File: src/rtl/rf_ctrl_pkg.sv
// Shared types and constants for the register-file access controller.
// Holds the FSM state enum, op and requester encodings, default sizes.
package rf_ctrl_pkg;

    localparam int DEF_WIDTH = 3;
    localparam int DEF_NREG  = 4;

    typedef enum logic [1:0] {
        ST_IDLE,
        ST_EXEC,
        ST_DONE
    } state_t;

    localparam logic OP_READ  = 1'b0;
    localparam logic OP_WRITE = 1'b1;

    localparam logic ID_A = 1'b0;
    localparam logic ID_B = 1'b1;

endpackage

File: src/rtl/rf_rr_arb.sv
// Combinational 2-way round-robin pick between requesters A and B.
// Ports: req_a, req_b, last (last served id) -> valid, winner (id).
module rf_rr_arb
    import rf_ctrl_pkg::*;
(
    input  logic req_a,
    input  logic req_b,
    input  logic last,
    output logic valid,
    output logic winner
);

    always_comb begin
        valid  = req_a | req_b;
        winner = ID_A;
        if (req_a && req_b) begin
            // on a tie the one not served last goes first
            winner = (last == ID_A) ? ID_B : ID_A;
        end else if (req_b) begin
            winner = ID_B;
        end
    end

endmodule

File: src/rtl/rf_access_ctrl.sv
// Two-port round-robin access controller for an external register bank.
// Ports: clk, reset (sync, active-low); per-requester req/op/addr/wdata
// in, gnt/done out; shared rdata; busy; bank side rf_sel, rf_din, rf_q.
module rf_access_ctrl
    import rf_ctrl_pkg::*;
#(
    parameter int WIDTH = DEF_WIDTH,
    parameter int NREG  = DEF_NREG,
    parameter int AW    = $clog2(NREG)
) (
    input  logic                  clk,
    input  logic                  reset,
    input  logic                  req_a,
    input  logic                  req_b,
    input  logic                  op_a,
    input  logic                  op_b,
    input  logic [AW-1:0]         addr_a,
    input  logic [AW-1:0]         addr_b,
    input  logic [WIDTH-1:0]      wdata_a,
    input  logic [WIDTH-1:0]      wdata_b,
    output logic                  gnt_a,
    output logic                  gnt_b,
    output logic                  done_a,
    output logic                  done_b,
    output logic [WIDTH-1:0]      rdata,
    output logic                  busy,
    output logic [NREG-1:0]       rf_sel,
    output logic [WIDTH-1:0]      rf_din,
    input  logic [NREG*WIDTH-1:0] rf_q
);

    state_t state;
    state_t state_nx;

    logic             win_q;
    logic             op_q;
    logic             last_q;
    logic [AW-1:0]    addr_q;
    logic [WIDTH-1:0] wdata_q;
    logic [WIDTH-1:0] rdata_q;

    logic arb_valid;
    logic arb_win;

    rf_rr_arb u_arb (
        .req_a  (req_a),
        .req_b  (req_b),
        .last   (last_q),
        .valid  (arb_valid),
        .winner (arb_win)
    );

    always_ff @(posedge clk) begin
        if (!reset) begin
            state   <= ST_IDLE;
            win_q   <= ID_A;
            op_q    <= OP_READ;
            last_q  <= ID_B;
            addr_q  <= '0;
            wdata_q <= '0;
            rdata_q <= '0;
        end else begin
            state <= state_nx;
            if (state == ST_IDLE && arb_valid) begin
                win_q   <= arb_win;
                op_q    <= (arb_win == ID_B) ? op_b    : op_a;
                addr_q  <= (arb_win == ID_B) ? addr_b  : addr_a;
                wdata_q <= (arb_win == ID_B) ? wdata_b : wdata_a;
            end
            if (state == ST_EXEC && op_q == OP_READ) begin
                rdata_q <= rf_q[int'(addr_q)*WIDTH +: WIDTH];
            end
            if (state == ST_DONE) begin
                last_q <= win_q;
            end
        end
    end

    always_comb begin
        state_nx = state;
        gnt_a    = 1'b0;
        gnt_b    = 1'b0;
        done_a   = 1'b0;
        done_b   = 1'b0;
        rf_sel   = '0;
        rf_din   = '0;
        unique case (state)
            ST_IDLE: begin
                if (arb_valid) state_nx = ST_EXEC;
            end
            ST_EXEC: begin
                gnt_a = (win_q == ID_A);
                gnt_b = (win_q == ID_B);
                if (op_q == OP_WRITE) begin
                    rf_sel[addr_q] = 1'b1;
                    rf_din         = wdata_q;
                end
                state_nx = ST_DONE;
            end
            ST_DONE: begin
                done_a   = (win_q == ID_A);
                done_b   = (win_q == ID_B);
                state_nx = ST_IDLE;
            end
            default: state_nx = ST_IDLE;
        endcase
    end

    assign busy  = (state != ST_IDLE);
    assign rdata = rdata_q;

endmodule
File: config.mk
export PLATFORM = asap7
export DESIGN_NAME = rf_access_ctrl
export DESIGN_NICKNAME = d
export VERILOG_FILES = /design/src/rtl/rf_ctrl_pkg.sv /design/src/rtl/rf_rr_arb.sv /design/src/rtl/rf_access_ctrl.sv
export SDC_FILE = /design/constraint.sdc
export NUM_CORES = 1
export LEC_CHECK = 0
export BUFFER_PORTS_ARGS = -buffer_cell BUFx3_ASAP7_75t_R
export CORE_UTILIZATION = 47
export CORNER = BC
export DETAILED_ROUTE_END_ITERATION = 8
export GPL_ROUTABILITY_DRIVEN = 0
export MAX_ROUTING_LAYER = M5
export PLACE_DENSITY_LB_ADDON = 0.12
export REMOVE_ABC_BUFFERS = 1
export SLEW_MARGIN = 25
export SYNTH_ARGS = -nofsm -noshare
export SYNTH_HDL_FRONTEND = slang
export SYNTH_SLANG_ARGS = --single-unit
export TNS_END_PERCENT = 50
File: constraint.sdc
# times in ps, capacitances in fF
create_clock -name clk -period 220 [get_ports clk]
set_clock_uncertainty 5 [all_clocks]
set_input_delay 22 -clock clk [delete_from_list [all_inputs] [get_ports clk]]
set_output_delay 22 -clock clk [all_outputs]
set_load 2 [all_outputs]
==> impl_metrics.csv, run 1 <==
group,metric,value,unit
clock_network,clkSinkCount,13,
yosys,synth_top_area_cell,"DFFHQNx1",
yosys,netlist_area,12.1,sq um
clock_network,cts_tree,"built",
yosys,synth_top_area_share,31.3,%
route,vias_per_cell,5.54,
route,drt_pass1_iterations,3,
floorplanning,dieArea,50.1,sq um
route,route.m3.wl,107,microns
run,cap_violations,0,
global_routing,grt_util_all_layers,8.05,%
setup_path,critPathRequiredTime,193,ps
sta,fmax,4660,MHz
clock_network,clk_latency,30,ps
min_path,min-delay-start,"reset",
yosys,yosysWarnings,1,
clock_network,clock_path_buffers,2,
global_routing,grt_first_pass_wirelength,405,microns
setup_path,r2r_end,"rdata[1]$_SDFFE_PN0P_",
clock_network,cts_setup_buffers,0,
min_path,hp-class,"input pin to register",
route,wl_m4,18,microns
place,portBuffers,42,
status,outcome,"completed",
route,drc_errors,0,
pwr,total_power,247,uW
floorplanning,fp.dieW,7.08,microns
clock_network,clk_pin_slew,17,ps
sta,fin_crit_sh,97.5,%
yosys,synth-seq-cells,13,
clock_network,htree_levels,1,
floorplanning,num_io_pins,43,
clock_network,cts_resized,0,
sta,setup_viol,0,
yosys,avgSynthCellArea,0.114,sq um
pwr,peakVddDrop,0.00631,V
min_path,holdPathStages,3,
setup_path,start_kind,"register",
global_routing,grt_pass1_vias,1000,
layout,syn2layout_area_growth,36.6,%
setup_path,r2r-start,"state[1]$_SDFFE_PN0P_",
yosys,synth_area_leaders,"DFFHQNx1 31%, OA211x2 18%, NAND2x1 12%, INVx1 6.9%, AND3x1 6.5%",
pwr,p_leak,10.4,nW
global_routing,grt_overflow_total,0,
yosys,yosysSeqAreaShare,31.3,%
setup_path,critPathKind,"register to output pin",
global_routing,grt_start_max_net_pins,18,
route,m2_length,103,microns
route,wl_per_cell,1.33,microns
setup_path,arrival,187,ps
min_path,hold_end,"last_q$_SDFFE_PN1P_",
yosys,synth.distinct_cells,18,
sta,maxSlewHeadroom,69.9,%
sta,finalMaxSlewViolations,0,
clock_network,numCtsBuffers,3,
route,first_iter_violations,44,
floorplanning,start_util,49.6,%
setup_path,reg2reg_slack,54,ps
route,vias,1020,
route,ant_nets,0,
setup_path,critical_path.max_fanout,7,
clock_network,cts_hold_buf,1,
place,dp.final_hpwl,200,microns
pwr,powerDensity,14900,mW/mm^2
layout,diodes,0,
sta,tightest_slew,96.3,ps
setup_path,rr_worst_depth,4,
floorplanning,rows,18,
sta,tns,0,ps
sta,finalHoldViolations,0,
floorplanning,die_h,7.08,microns
layout,fin_nets,177,
floorplanning,core-area,24.4,sq um
route,routed_wl,244,microns
clock_network,cts_root_buf,"BUFx2",
yosys,syn_inst,106,
layout,drive_gt1_share,47.3,%
sta,rsz0062_at_grt,"no",
setup_path,end_kind,"output pin",
sta,period_minus_slack,214,ps
==> cells by family (layout without fill, tap and decap cells) <==
group           after synthesis  after routing  share of synthesized area, %
simple gates                 36             36                          26.5
compound gates               32             32                          29.1
buf+inv                      25             67                          13.1
flops                        13             13                          31.3
==> cell type report <==
class	count	area [sq um]
well taps	36	1.05
flip-flops and latches	13	3.79
inverters	20	0.933
clock buffers	4	0.292
repair buffers	43	3.75
multi-input cells	68	6.74
fillers	139	7.86
==> worst max-delay path, stage by stage (launching register included) <==
cell,delay [ps]
DFFHQNx1,57
INVx1,20
OR3x1,35
OR3x1,24
INVx1,7
BUFx3,13
==> placed cells by master (no fill, tap or decap), types with 2 or more instances in the layout <==
master | synthesis | layout
AND3x1 | 9 | 9
AO21x1 | 6 | 6
AOI21x1 | 3 | 3
BUFx2 | 1 | 5
BUFx3 | 2 | 42
DFFHQNx1 | 13 | 13
INVx1 | 19 | 19
NAND2x1 | 16 | 16
NOR2x1 | 4 | 4
OA211x2 | 19 | 19
OAI21x1 | 2 | 2
OR3x1 | 6 | 6
==> synth_stat cells, drive strengths merged <==
cell    count
AND3        9
AO21        7
AOI21       3
BUF         5
DFFHQN     13
INV        20
NAND2      17
NOR2        4
OA21        1
OA211      19
OAI21       2
OR3         6
==> sequential cells by signal, summed over array words and instances, names as in the netlist <==
| signal | cells |
|---|---|
| op_q | 1 |
| win_q | 1 |
| wdata_q | 3 |
| rdata | 3 |
| state | 2 |
| addr_q | 2 |
| last_q | 1 |
==> routing by layer <==
layer | part of all wire [%] | GRT usage (%) | vias to the layer above
M1 | - | - | 442
M2 | 42 | 14.4 | 494
M3 | 44 | 10.6 | 59
M4 | 7.4 | 2.34 | 25
M5 | 6.1 | 3.33 | 0
M6 | 0 | - | 0
M7 | 0 | - | -
==> worst max-delay path by stage <==
stage,from,to
after CTS,state[1]$_SDFFE_PN0P_,rf_sel[3]
after global routing,state[1]$_SDFFE_PN0P_,rf_sel[3]
after floorplan,state[1]$_SDFFE_PN0P_,rf_sel[3]
after detailed placement,state[1]$_SDFFE_PN0P_,rf_sel[3]
final,state[1]$_SDFFE_PN0P_,rf_sel[3]
after global placement,state[1]$_SDFFE_PN0P_,rf_sel[3]
==> stage by stage <==
stage	std cells	cell area, sq um	hold WS [ps]	utilization (%)	worst slack, ps
floorplan	101	11.5	11.6	-	59.9
global placement	179	16.2	30.4	66.3	45.1
detailed placement	179	16.2	30.4	66.3	42.4
CTS	184	16.5	6.90	67.8	6.39
global route	184	16.5	7.56	67.8	1.36
finish	184	16.5	7.94	67.8	5.51
==> where the power goes <==
part	internal (mW)	switching, mW	total, mW
clock	0.0242	0.0288	0.0530
sequential	0.101	0.0134	0.115
combinational	0.0457	0.0335	0.0791
Power figures use the tool's default switching activity.
==> inputs of run 2 (changes only) <==
GPL_TIMING_DRIVEN = 0   (was unset)
PLACE_DENSITY = 0.82   (was unset)
PLACE_DENSITY_LB_ADDON = unset   (was 0.12)
==> impl_metrics.csv, run 2 (synthesized netlist as in run 1, its figures left out) <==
group,metric,value,unit
setup_path,start_kind,"register",
global_routing,grt_first_pass_wirelength,416,microns
setup_path,arrival,179,ps
setup_path,critPathKind,"register to output pin",
sta,maxSlewHeadroom,69.5,%
clock_network,clk_latency,31,ps
floorplanning,rows,18,
clock_network,clk_pin_slew,17,ps
route,wl_per_cell,1.34,microns
setup_path,r2r_end,"rdata[1]$_SDFFE_PN0P_",
setup_path,rr_worst_depth,4,
route,drc_errors,0,
place,dp.final_hpwl,204,microns
floorplanning,dieArea,50.1,sq um
min_path,holdPathStages,3,
sta,finalMaxSlewViolations,0,
clock_network,cts_root_buf,"BUFx2",
min_path,hold_end,"last_q$_SDFFE_PN1P_",
global_routing,m2_usage,15.4,%
sta,tightest_slew,97.5,ps
layout,final_cell_mix,"42 x BUFx3, 19 x INVx1, 19 x OA211x2",
setup_path,critical_path.max_fanout,7,
pwr,p_leak,10.4,nW
sta,fin_crit_sh,93.8,%
pwr,powerDensity,14900,mW/mm^2
floorplanning,start_util,49.6,%
floorplanning,die_h,7.08,microns
layout,drive_gt1_share,48.0,%
setup_path,r2r-start,"addr_q[1]$_SDFFE_PN0P_",
layout,final_common_cell,"BUFx3",
setup_path,cpPeakStageDelay,54,ps
route,vias,1014,
setup_path,crit_chain,"INVx1 -> OR3x1 -> OR3x1 -> INVx1 -> BUFx3",
global_routing,m4_usage,1.67,%
global_routing,grt_util_all_layers,8.35,%
global_routing,grt_pass1_vias,951,
floorplanning,fp.dieW,7.08,microns
clock_network,numCtsBuffers,3,
place,portBuffers,42,
layout,fin_nets,177,
route,routed_wl,246,microns
sta,tns,0,ps
global_routing,grt_start_max_net_pins,18,
sta,finalHoldViolations,0,
global_routing,grt_overflow_total,0,
clock_network,clock_path_buffers,2,
run,cap_violations,0,
route,ant_nets,0,
route,drt_pass1_iterations,2,
layout,syn2layout_area_growth,36.7,%
clock_network,clkSinkCount,13,
global_routing,grt.busiest_layer,"M2",
sta,rsz0062_at_grt,"no",
layout,diodes,0,
setup_path,cp_slowest_cell,"DFFHQNx2",
sta,period_minus_slack,206,ps
min_path,min-delay-start,"reset",
clock_network,cts_tree,"built",
route,first_iter_violations,17,
setup_path,critPathRequiredTime,193,ps
sta,fmax,4850,MHz
floorplanning,num_io_pins,43,
setup_path,reg2reg_slack,56,ps
place,placed_area,16.2,sq um
clock_network,htree_levels,1,
setup_path,end_kind,"output pin",
status,outcome,"completed",
pwr,peakVddDrop,0.00543,V
floorplanning,core-area,24.4,sq um
route,vias_per_cell,5.51,
sta,setup_viol,0,
global_routing,grt_use_m3,10.6,%
layout,fin_area,16.6,sq um
min_path,hp-class,"input pin to register",
-- run 2: cell types whose count changed in the layout (fill, tap and decap cells not counted) --
cell / before / now
DFFHQNx1: 13 / 12
DFFHQNx2: 0 / 1
-- run 2: stage by stage --
step / hold slack (ps) / util, % / std cells / setup WS [ps] / total power, mW
after floorplan: 11.6 / - / 101 / 59.9 / 0.168
after global placement: 30.0 / 66.3 / 179 / 43.3 / 0.196
after detailed placement: 29.9 / 66.3 / 179 / 43.4 / 0.197
after CTS: 5.68 / 67.8 / 184 / 6.74 / 0.249
after global routing: 6.06 / 67.9 / 184 / 6.65 / 0.256
final: 6.75 / 67.9 / 184 / 13.7 / 0.247
-- run 2: what timing repair did --
| action | CTS | global route |
|---|---|---|
| setup buffers | 0 | 0 |
| gates resized for setup | 0 | 1 |
| setup endpoints to repair | 0 | 1 |
| hold buffers | 1 | 0 |
| endpoints found under the hold margin | 1 | 0 |
-- run 2: final cells by class --
class	instances	area, sq um
Timing Repair Buffer	43	3.75
Clock buffer	4	0.292
Sequential cell	13	3.81
Multi-Input combinational cell	68	6.74
Inverter	20	0.933
Fill cell	155	7.84
Tap cell	36	1.05
-- run 2: worst max-delay path: cells and delay by family (launching register included) --
kind / cells / cell delay, ps
buf+inv: 3 / 37
flops: 1 / 54
simple gates: 2 / 56
-- run 2: worst max path at each step --
stage	start	end	slack (ps)	cells past startpoint
floorplan	state[1]$_SDFFE_PN0P_	rf_sel[3]	60	4
global placement	state[1]$_SDFFE_PN0P_	rf_sel[3]	43	5
detailed placement	state[1]$_SDFFE_PN0P_	rf_sel[3]	43	5
CTS	state[1]$_SDFFE_PN0P_	rf_sel[3]	7	5
global route	state[1]$_SDFFE_PN0P_	rf_sel[3]	7	5
finish	state[1]$_SDFFE_PN0P_	rf_sel[3]	14	5
-- run 2: power by group --
part	switching, mW	leakage (nW)	internal [mW]
sequential	0.0134	2.11	0.101
clock	0.0292	0.174	0.0242
combinational	0.0335	8.14	0.0457
-- run 2: per-layer routing --
metal	wire length [microns]	up-vias
M2	110	495
M6	0	0
M3	101	63
M4	21	14
M7	0	-
M5	13	0
M1	-	442
==> inputs of run 3 (changes only) <==
--- a/config.mk
+++ b/config.mk
@@ -14,5 +14,4 @@
 export MAX_ROUTING_LAYER = M5
 export PLACE_DENSITY = 0.82
-export REMOVE_ABC_BUFFERS = 1
 export SLEW_MARGIN = 25
 export SYNTH_ARGS = -nofsm -noshare
==> constraint.sdc (replaced) <==
# times in ps, capacitances in fF
create_clock -name clk -period 220 [get_ports clk]
set_clock_uncertainty 5 [all_clocks]
set_input_delay 11 -clock clk [delete_from_list [all_inputs] [get_ports clk]]
set_output_delay 11 -clock clk [all_outputs]
set_load 2 [all_outputs]
==> impl_metrics.csv, run 3 (synthesized netlist as in run 1, its figures left out) <==
group,metric,value,unit
setup_path,reg2reg_slack,53,ps
layout,diodes,0,
layout,final_common_cell,"BUFx3",
clock_network,cts_root_buf,"BUFx2",
route,wl_per_cell,1.42,microns
global_routing,grt_pass1_vias,1010,
pwr,total_power,283,uW
setup_path,end_kind,"output pin",
pwr,peakVddDrop,0.00733,V
setup_path,critical_path.max_fanout,7,
route,vias,1083,
floorplanning,rows,18,
setup_path,r2r-start,"state[1]$_SDFFE_PN0P_",
route,first_iter_violations,17,
pwr,p_sw_share,28.3,%
clock_network,cts_resized,0,
layout,multi_input_area,6.74,sq um
route,m2_length,106,microns
floorplanning,num_io_pins,43,
layout,layoutNonFillerInstCount,189,
layout,fin_nets,182,
place,portBuffers,41,
pwr,clkPwrFrac,28.2,%
run,cap_violations,0,
clock_network,clkSinkCount,13,
min_path,min-delay-start,"addr_a[0]",
clock_network,clk_latency,32,ps
layout,drive_gt1_share,49.0,%
global_routing,grt_first_pass_wirelength,446,microns
floorplanning,dieArea,50.1,sq um
clock_network,cts_tree,"built",
sta,period_minus_slack,205,ps
route,wl_m4,29,microns
layout,final_cell_mix,"43 x BUFx3, 19 x INVx1, 19 x OA211x2",
clock_network,cts_setup_buffers,0,
pwr,p_int,203,uW
setup_path,rr_worst_depth,4,
sta,finalMaxSlewViolations,0,
setup_path,start_kind,"register",
sta,maxSlewHeadroom,84.5,%
pwr,p_leak,11.2,nW
global_routing,grt_overflow_total,0,
floorplanning,fp.dieW,7.08,microns
clock_network,numCtsBuffers,3,
route,drt_pass1_iterations,2,
global_routing,grt_util_all_layers,9.16,%
sta,tns,0,ps
floorplanning,die_h,7.08,microns
sta,tightest_slew,49.6,ps
place,placed_area,16.8,sq um
route,drc_errors,0,
clock_network,cts_hold_buf,2,
sta,finalHoldViolations,0,
clock_network,clk_pin_slew,20,ps
status,outcome,"completed",
min_path,hp-class,"input pin to register",
floorplanning,core-area,24.4,sq um
setup_path,critPathKind,"register to output pin",
route,vias_per_cell,5.73,
pwr,powerDensity,16300,mW/mm^2
setup_path,critPathRequiredTime,204,ps
layout,fin_area,17.4,sq um
sta,fmax,4880,MHz
route,route.m3.wl,119,microns
pwr,power_frac_seq,39.0,%
layout,nFillCells,146,
min_path,holdPathStages,3,
place,dp.final_hpwl,216,microns
clock_network,htree_levels,1,
sta,rsz0062_at_grt,"no",
sta,hold_slack,4.71,ps
sta,fin_crit_sh,93.1,%
route,routed_wl,269,microns
layout,syn2layout_area_growth,43.2,%
floorplanning,start_util,49.6,%
sta,setup_viol,0,
clock_network,clock_path_buffers,2,
setup_path,arrival,189,ps
yosys,syn_nets,134,
global_routing,grt_start_max_net_pins,11,
min_path,hold_end,"addr_q[0]$_SDFFE_PN0P_",
route,ant_nets,0,
setup_path,r2r_end,"rdata[0]$_SDFFE_PN0P_",
layout,ff_latch_area,3.79,sq um
place,place_inst,183,
pwr,combinationalPowerShare,32.8,%
pwr,p_switching,80.3,uW
==> run 3: cell count changes in the layout (fill, tap and decap cells not counted), sizes merged <==
cell,delta
BUF,+5
==> run 3: metrics by stage <==
| step | utilization (%) | worst slack [ps] |
|---|---|---|
| finish | 71.1 | 15.2 |
| global route | 71.1 | 8.96 |
| CTS | 71.1 | 15.3 |
| detailed placement | 68.6 | 53.3 |
| global placement | 68.6 | 54.0 |
| floorplan | - | 62.2 |
==> run 3: worst max-delay path by stage <==
stage                           from            endpoint  slack [ps]
5_1_grt        state[1]$_SDFFE_PN0P_           rf_sel[3]           9
3_3_place_gp   state[1]$_SDFFE_PN0P_           rf_sel[3]          54
4_1_cts        state[1]$_SDFFE_PN0P_           rf_sel[3]          15
6_report       state[1]$_SDFFE_PN0P_           rf_sel[3]          15
3_5_place_dp   state[1]$_SDFFE_PN0P_           rf_sel[3]          53
2_1_floorplan  state[1]$_SDFFE_PN0P_  win_q$_SDFFE_PN0P_          62
==> run 3: layout make-up <==
type                            count  area share [%]
Buffer                              5            3.78
Clock buffer                        4            2.61
Inverter                           20            5.38
Multi-Input combinational cell     68            38.8
Sequential cell                    13            21.8
Tap cell                           36            6.05
Timing Repair Buffer               43            21.5
==> run 3: critical path, cell delays in order (launching register included) <==
cell and delay (ps):
DFFHQNx1 59, INVx1 20, OR3x1 34, OR3x1 24
INVx1 6, BUFx3 13
==> run 3: power groups by stage <==
stage	registers [mW]	logic, mW	clock network, mW
floorplan	0.113	0.0653	0
global placement	0.114	0.0915	0
detailed placement	0.114	0.0921	0
CTS	0.111	0.0933	0.0808
global route	0.111	0.0969	0.0834
finish	0.111	0.0929	0.0800
==> run 3: layer usage <==
metal	up-vias	track usage (%)	share of wire, %
M4	12	2.84	11
M1	452	-	-
M3	79	12.9	44
M5	0	3.92	4.5
M7	-	-	0
M6	0	-	0
M2	540	15.1	39
